===== config.mk =====
export PLATFORM = asap7
export DESIGN_NAME = irq_dispatcher
export DESIGN_NICKNAME = d
export VERILOG_FILES = /design/src/rtl/irq_dispatcher.sv
export SDC_FILE = /design/constraint.sdc
export NUM_CORES = 1
export LEC_CHECK = 0
export ABC_AREA = 1
export BUFFER_PORTS_ARGS = -buffer_cell BUFx2_ASAP7_75t_R
export CORE_UTILIZATION = 46
export CORNER = WC
export CTS_CLUSTER_SIZE = 28
export DETAILED_ROUTE_END_ITERATION = 6
export PLACE_DENSITY_LB_ADDON = 0.05
export SLEW_MARGIN = 30
export SYNTH_ARGS = -nofsm -noshare
export SYNTH_HDL_FRONTEND = slang
export SYNTH_SLANG_ARGS = --single-unit

===== constraint.sdc =====
# times in ps, capacitances in fF
create_clock -name clock -period 430 [get_ports clock]
set_clock_uncertainty 5 [all_clocks]
set_input_delay 21.5 -clock clock [delete_from_list [all_inputs] [get_ports clock]]
set_output_delay 21.5 -clock clock [all_outputs]
set_load 1 [all_outputs]

===== src/rtl/irq_dispatcher.sv =====
// Priority interrupt dispatcher: arbitrates synchronized level requests, presents irq/vector,
// emits a one-cycle clear address on acknowledge and sequences service, EOI and drain.
// Optional per-source masking is enabled with the IRQ_DISPATCHER_MASK_EN macro.
module irq_dispatcher #(
  parameter int unsigned NUM_SRC      = 4,
  parameter logic [31:0] VEC_BASE     = 32'h0000_0100,
  parameter logic [31:0] ACK_BASE     = 32'h0000_0400,
  parameter int unsigned DRAIN_CYCLES = 2
) (
  input  logic               clock,
  input  logic               reset,
  input  logic [NUM_SRC-1:0] int_req,
  output logic               irq,
  output logic [31:0]        irq_vector,
  input  logic               cpu_ack,
  input  logic               eoi,
  output logic [31:0]        access_addr,
  output logic [3:0]         active_id,
  input  logic               mask_we,
  input  logic [NUM_SRC-1:0] mask_wdata
);

  localparam int unsigned CntW = $clog2(DRAIN_CYCLES + 2);

  typedef enum logic [2:0] {StIdle, StPend, StAck, StService, StDrain} state_e;

  state_e             state_q, state_d;
  logic [NUM_SRC-1:0] req_meta_q, req_s_q;
  logic [NUM_SRC-1:0] masked, eligible;
  logic [3:0]         pick;
  logic [3:0]         sel_q, sel_d;
  logic               irq_q, irq_d;
  logic [31:0]        vec_q, vec_d;
  logic [31:0]        addr_q, addr_d;
  logic [3:0]         id_q, id_d;
  logic [CntW-1:0]    cnt_q, cnt_d;

`ifdef IRQ_DISPATCHER_MASK_EN
  logic [NUM_SRC-1:0] mask_q, mask_d;

  assign mask_d = mask_we ? mask_wdata : mask_q;

  always_ff @(posedge clock or posedge reset) begin
    if (reset) begin
      mask_q <= '0;
    end else begin
      mask_q <= mask_d;
    end
  end

  assign masked = mask_q;
`else
  logic unused_mask;
  assign unused_mask = ^{mask_we, mask_wdata};
  assign masked      = '0;
`endif

  assign eligible = req_s_q & ~masked;

  // Lowest set index wins: scan downward so the last hit is the smallest index.
  always_comb begin
    pick = '0;
    for (int i = int'(NUM_SRC) - 1; i >= 0; i--) begin
      if (eligible[i]) begin
        pick = 4'(i);
      end
    end
  end

  always_comb begin
    state_d = state_q;
    sel_d   = sel_q;
    irq_d   = irq_q;
    vec_d   = vec_q;
    addr_d  = addr_q;
    id_d    = id_q;
    cnt_d   = cnt_q;
    unique case (state_q)
      StIdle: begin
        if (|eligible) begin
          sel_d   = pick;
          irq_d   = 1'b1;
          vec_d   = VEC_BASE + {26'b0, pick, 2'b00};
          state_d = StPend;
        end
      end
      StPend: begin
        if (cpu_ack) begin
          irq_d   = 1'b0;
          addr_d  = ACK_BASE + {26'b0, sel_q, 2'b00};
          id_d    = sel_q;
          state_d = StAck;
        end
      end
      StAck: begin
        addr_d  = '0;
        state_d = StService;
      end
      StService: begin
        if (eoi) begin
          if (DRAIN_CYCLES == 0) begin
            state_d = StIdle;
          end else begin
            cnt_d   = CntW'(DRAIN_CYCLES);
            state_d = StDrain;
          end
        end
      end
      StDrain: begin
        // Stay exactly DRAIN_CYCLES cycles so the cleared source can drop its request.
        cnt_d = cnt_q - CntW'(1);
        if (cnt_q <= CntW'(1)) begin
          cnt_d   = '0;
          state_d = StIdle;
        end
      end
      default: state_d = StIdle;
    endcase
  end

  always_ff @(posedge clock or posedge reset) begin
    if (reset) begin
      req_meta_q <= '0;
      req_s_q    <= '0;
      state_q    <= StIdle;
      sel_q      <= '0;
      irq_q      <= 1'b0;
      vec_q      <= '0;
      addr_q     <= '0;
      id_q       <= '0;
      cnt_q      <= '0;
    end else begin
      req_meta_q <= int_req;
      req_s_q    <= req_meta_q;
      state_q    <= state_d;
      sel_q      <= sel_d;
      irq_q      <= irq_d;
      vec_q      <= vec_d;
      addr_q     <= addr_d;
      id_q       <= id_d;
      cnt_q      <= cnt_d;
    end
  end

  assign irq         = irq_q;
  assign irq_vector  = vec_q;
  assign access_addr = addr_q;
  assign active_id   = id_q;

endmodule


# Yosys cells after proc, flatten, opt, wreduce, memory -nomap -nowiden
# Index checks and enable logic that the tools add are counted.
# word_totals
register_bits	86
word_cells	49
in_bits	13
out_inout_bits	69
# classes
n_eq_ne	8
n_addsub	3
mux	17
order_cmp	1
n_reduce_logical	11
# op_table
cell	n
32-bit one-hot mux with 2 select lines	1
32-bit two-way mux	1
3-bit one-hot mux with 5 select lines	1
11-bit by 6-bit adder with 12-bit output, first input constant	1
3-bit two-way mux	4
4-bit two-way mux	3
9-bit by 6-bit adder with 10-bit output, first input constant	1
2-bit inequality test, second input constant	4
2-bit AND reduction	4
3-bit by 2-bit == test with 1-bit output, second input constant	2
2-bit two-way mux	3
2-bit nonzero test	3
2-bit one-hot mux with 2 select lines	1
4-bit AND reduction	1
4-bit OR reduction	1
3-bit by 1-bit == test with 1-bit output, second input constant	1
3-bit == test, second input constant	1
3-bit zero test	1
3-bit AND reduction	1
2-bit by 1-bit less-or-equal comparator with 1-bit output, second input constant	1
1-bit two-way mux	2
1-bit one-hot mux with 2 select lines	1
2-bit by 1-bit subtractor with 2-bit output, second input constant	1

# Depth between registers and ports, before layout
# depth
ltp_word	5
mapped_depth	6
depth_no_buf	6

# Worst setup path before layout
# OpenSTA, ideal clock, no wires.
# synth_timing
path_type	register to register
start	register state_q[0]
end	register state_q[1]
slack_ps	117.3
period_less_slack_ps	312.7
arrival_ps	273.9
stages_incl_launch_ff	6
required_ps	391.1
setup_time_ps	33.9
path_buffers	0
cell_sequence	DFFASRHQNx1 INVx3 AND3x1 NOR2x2 NOR2x2 AO21x2
# synth_via
elab_chain_cells	3
word_cells_on_any_way	11
cone_classes	eq/ne: 8; mux: 1; reduce/logical: 2
# synth_lines
item	line	source
start: declaration	27	state_e state_q, state_d;
start signal: assignment	125	state_q <= StIdle;
start signal: assignment	135	state_q <= state_d;
3-bit == test (tied with other cells)	78	unique case (state_q)
2-bit inequality test (no source line)	--	
4-bit AND reduction (no source line)	--	
# Several ways; a longest one is shown, not always the timed one.
# A chain may end at the register's enable or synchronous reset.

# Final worst setup path
# layout_timing
start	register state_q[2]
end	register vec_q[3] (netlist: irq_vector[3])
# layout_via
elab_chain_cells	2
# layout_lines
item	line	source
3-bit zero test	78	
2-bit AND reduction (no source line)	--	
end signal: assignment	138	vec_q <= vec_d;
end: declaration	33	logic [31:0] vec_q, vec_d;
# Every way passes these cells.

==> impl_metrics.tcl <==
set metrics [dict create \
    run_status "finished clean" \
    seqPwrFrac 0.393 \
    critical-path-max-stage-delay_ps 141 \
    cell_area_after_synthesis_um2 19.3 \
    post-synth-top-area-cell "DFFASRHQNx1_ASAP7_75t_R" \
    cts_tree "done" \
    detail-route-antenna-nets 0 \
    max-vdd-ir-drop_mv 2.31 \
    drt_pass_1_iters 2 \
    rsz0062_at_grt "false" \
    max_freq_mhz 2910 \
    cell_internal_pwr_mw 0.111 \
    worst_r2r_path_depth 6 \
    timing.critical_path.from_type "register" \
    viasPerCell 4.36 \
    ctsHtreeMaxLevel 1 \
    hold-path-cell-count 3 \
    cts_root_buf "BUFx2_ASAP7_75t_R" \
    class_of_the_worst_hold_path "primary input to register" \
    core_um2 39.9 \
    total_switching_power_mw 0.0781 \
    timing.max_slew.rel_slack 0.526 \
    final_ws_setup_ps 86.7 \
    layout.nets 227 \
    timing.critical_path.required_ps 470 \
    avgRoutedWirePerCell_um 1.22 \
    p_total_mw 0.190 \
    number_of_global_route_vias_before_repair 1248 \
    cts.sink_count 22 \
    critical_path_buf_inv_count 2 \
    pin_count_of_the_biggest_net_entering_global_routing 13 \
    number_of_post_cts_setup_repair_buffers 0 \
    pwr_density_cell_nw_per_um2 8430 \
    floorplan.io_pins 82 \
    tightest_slew_ps 152 \
    placementRows 23 \
    crit_cells 6 \
    final.min_clock_period_ps 343 \
    timing.setup.tns_ps 0 \
    drc_errors 0 \
    preCtsSetupSlack_ps 95.1 \
    synth.area.top_cells "DFFASRHQNx1_ASAP7_75t_R, BUFx2_ASAP7_75t_R, INVx1_ASAP7_75t_R" \
    insertedDiodeCount 0 \
    post_synth.cell_area_avg_um2 0.123 \
    portBuffers 16 \
    dieArea_um2 71.9 \
    place_hpwl_um 268 \
    clk_pin_slew_ps 56 \
    setup.worst_path.class "register to register" \
    die_height_um 8.48 \
    worstSkewPairLatency_ps 70 \
    p_sw_frac 0.412 \
    ffs_latches_synth 22 \
    final_max_slew_viol_count 0 \
    post_synth_inst_count 157 \
    die_width_um 8.48 \
    report.final.setup_viol 0 \
    hold_viol 0 \
    routed_wl_um 317 \
    clock_power_share 0.135 \
    crit_path_cell_trace "NAND2x2, NOR2x2, INVx2, NOR2x2, INVx2, AO21x2" \
    power.leakage_nw 176 \
    synth_warnings 1 \
    tritoncts.num_buffers 3 \
    detail_route.iter0.violations 26 \
    period_share 0.798 \
    path_delay_family "flip-flops" \
    vias 1130 \
    globalRoute.totalOverflow 0 \
    floorplan.initialDensity 0.484 \
    yosysSeqAreaShare 0.432 \
    end_kind "register" \
    worstPathArrival_ps 383 \
    combinationalPowerShare 0.472 \
    synth_top_area_share 0.432 \
    critical_path.max_fanout 5 \
    layout-area-overhead-vs-synth_pct 16.5 \
    grt_use_total 0.0578 \
    post_synth_num_cell_types 21 \
    critical-path-slowest-cell "DFFASRHQNx1_ASAP7_75t_R" \
    share_of_layout_cells_above_drive_strength_1 0.277 \
    drv_cap 0 \
    first_pass_grt_wire_length_um 511 \
    gp_routability_congestion 0.489 \
    clockBufferDepth 2 \
]
-- worst min-delay path, delay by kind of cell --
| family | cells | cell delay (ps) |
|---|---|---|
| buffers and inverters | 1 | 22 |
| and+or+nand+nor | 1 | 48 |
| AOI/OAI and AO/OA | 1 | 16 |
-- cell families after synthesis --
family / Yosys count / share of synthesized area
AND/OR/NAND/NOR: 32 / 0.187
buffers and inverters: 86 / 0.292
other: 2 / 0.00453
flip-flops: 22 / 0.432
AO/OA/AOI/OAI: 15 / 0.0853
-- what timing repair did --
item | in CTS | in global routing
gates resized for setup | 0 | 0
setup endpoints to repair | 0 | 0
hold endpoints to repair | 17 | 0
hold buffers | 15 | 0
-- per-stage QoR --
| stage | utilization | std cells | hold slack, ps | cell area (um^2) |
|---|---|---|---|---|
| after floorplan | - | 237 | -2.36 | 22.8 |
| after global placement | 0.526 | 240 | 23.2 | 21.0 |
| after detailed placement | 0.526 | 240 | 23.5 | 21.0 |
| after CTS | 0.564 | 259 | 0.0876 | 22.5 |
| after global routing | 0.564 | 259 | 0.517 | 22.5 |
| final | 0.564 | 259 | 1.55 | 22.5 |
-- registers in the layout (all words and copies together), names as in the netlist --
signal       count
req_s_q          4
cnt_q            2
irq              1
irq_vector       3
req_meta_q       4
access_addr      3
state_q          3
active_id        2
-- cells in the mapped netlist (all sizes together) --
master and instances:
BUF 60, INV 26, DFFASRHQN 22, NAND2 11, NOR2 9, AO21 7, AND3 6, OAI21 6
AND2 3, NAND3 3, AOI21 1, OAI22 1, TIEHI 1, TIELO 1
-- routing by layer --
| metal | global-route usage | routed length (um) | vias up |
|---|---|---|---|
| M1 | - | - | 437 |
| M2 | 0.0969 | 97 | 584 |
| M3 | 0.110 | 137 | 79 |
| M4 | 0.0459 | 53 | 30 |
| M5 | 0.0350 | 28 | 0 |
| M6 | 0 | 0 | 0 |
| M7 | 0 | 0 | - |
-- layout make-up --
| cell class | instances | area [um^2] |
|---|---|---|
| inverters | 26 | 1.25 |
| flip-flops and latches | 22 | 8.34 |
| fillers | 252 | 17.4 |
| repair buffers | 32 | 2.33 |
| tie cells | 82 | 3.59 |
| clock buffers | 4 | 0.394 |
| well taps | 46 | 1.34 |
| multi-input cells | 47 | 5.25 |
-- final timing paths --
kind | start | to | slack [ps]
worst max-delay path | state_q[2]$_DFFE_PP0P_ | irq_vector[3]$_DFFE_PP0P_ | 87
worst min-delay path | cpu_ack | active_id[1]$_DFFE_PP0P_ | 2
worst max register to register | state_q[2]$_DFFE_PP0P_ | irq_vector[3]$_DFFE_PP0P_ | 87
worst min register to register | req_meta_q[0]$_DFF_PP0_ | req_s_q[0]$_DFF_PP0_ | 61
max in group asynchronous | reset | irq$_DFFE_PP0P_ | 270
min in group asynchronous | reset | req_meta_q[0]$_DFF_PP0_ | 24
-- cells in the final DEF, fill, tap and decap left out, types with 2 or more instances in the layout --
cell type                 n
AND2x2_ASAP7_75t_R        2
DFFASRHQNx1_ASAP7_75t_R  22
INVx1_ASAP7_75t_R        19
INVx2_ASAP7_75t_R         6
OAI21x1_ASAP7_75t_R       6
TIELOx1_ASAP7_75t_R      60
TIEHIx1_ASAP7_75t_R      22
AO21x1_ASAP7_75t_R        2
NAND2x2_ASAP7_75t_R       3
NAND2x1_ASAP7_75t_R       8
AO21x2_ASAP7_75t_R        5
NOR2x1_ASAP7_75t_R        5
AND3x1_ASAP7_75t_R        5
BUFx2_ASAP7_75t_R        35
NOR2x2_ASAP7_75t_R        4
NAND3x1_ASAP7_75t_R       3
-- power groups by stage --
stage	combinational, mW	clock, mW	sequential (mW)
CTS	0.0900	0.0264	0.0748
global placement	0.0868	0	0.0757
detailed placement	0.0878	0	0.0763
global route	0.0954	0.0271	0.0757
floorplan	0.0794	0	0.0744
finish	0.0895	0.0256	0.0745
No activity file was read; power rests on OpenSTA's default activity.
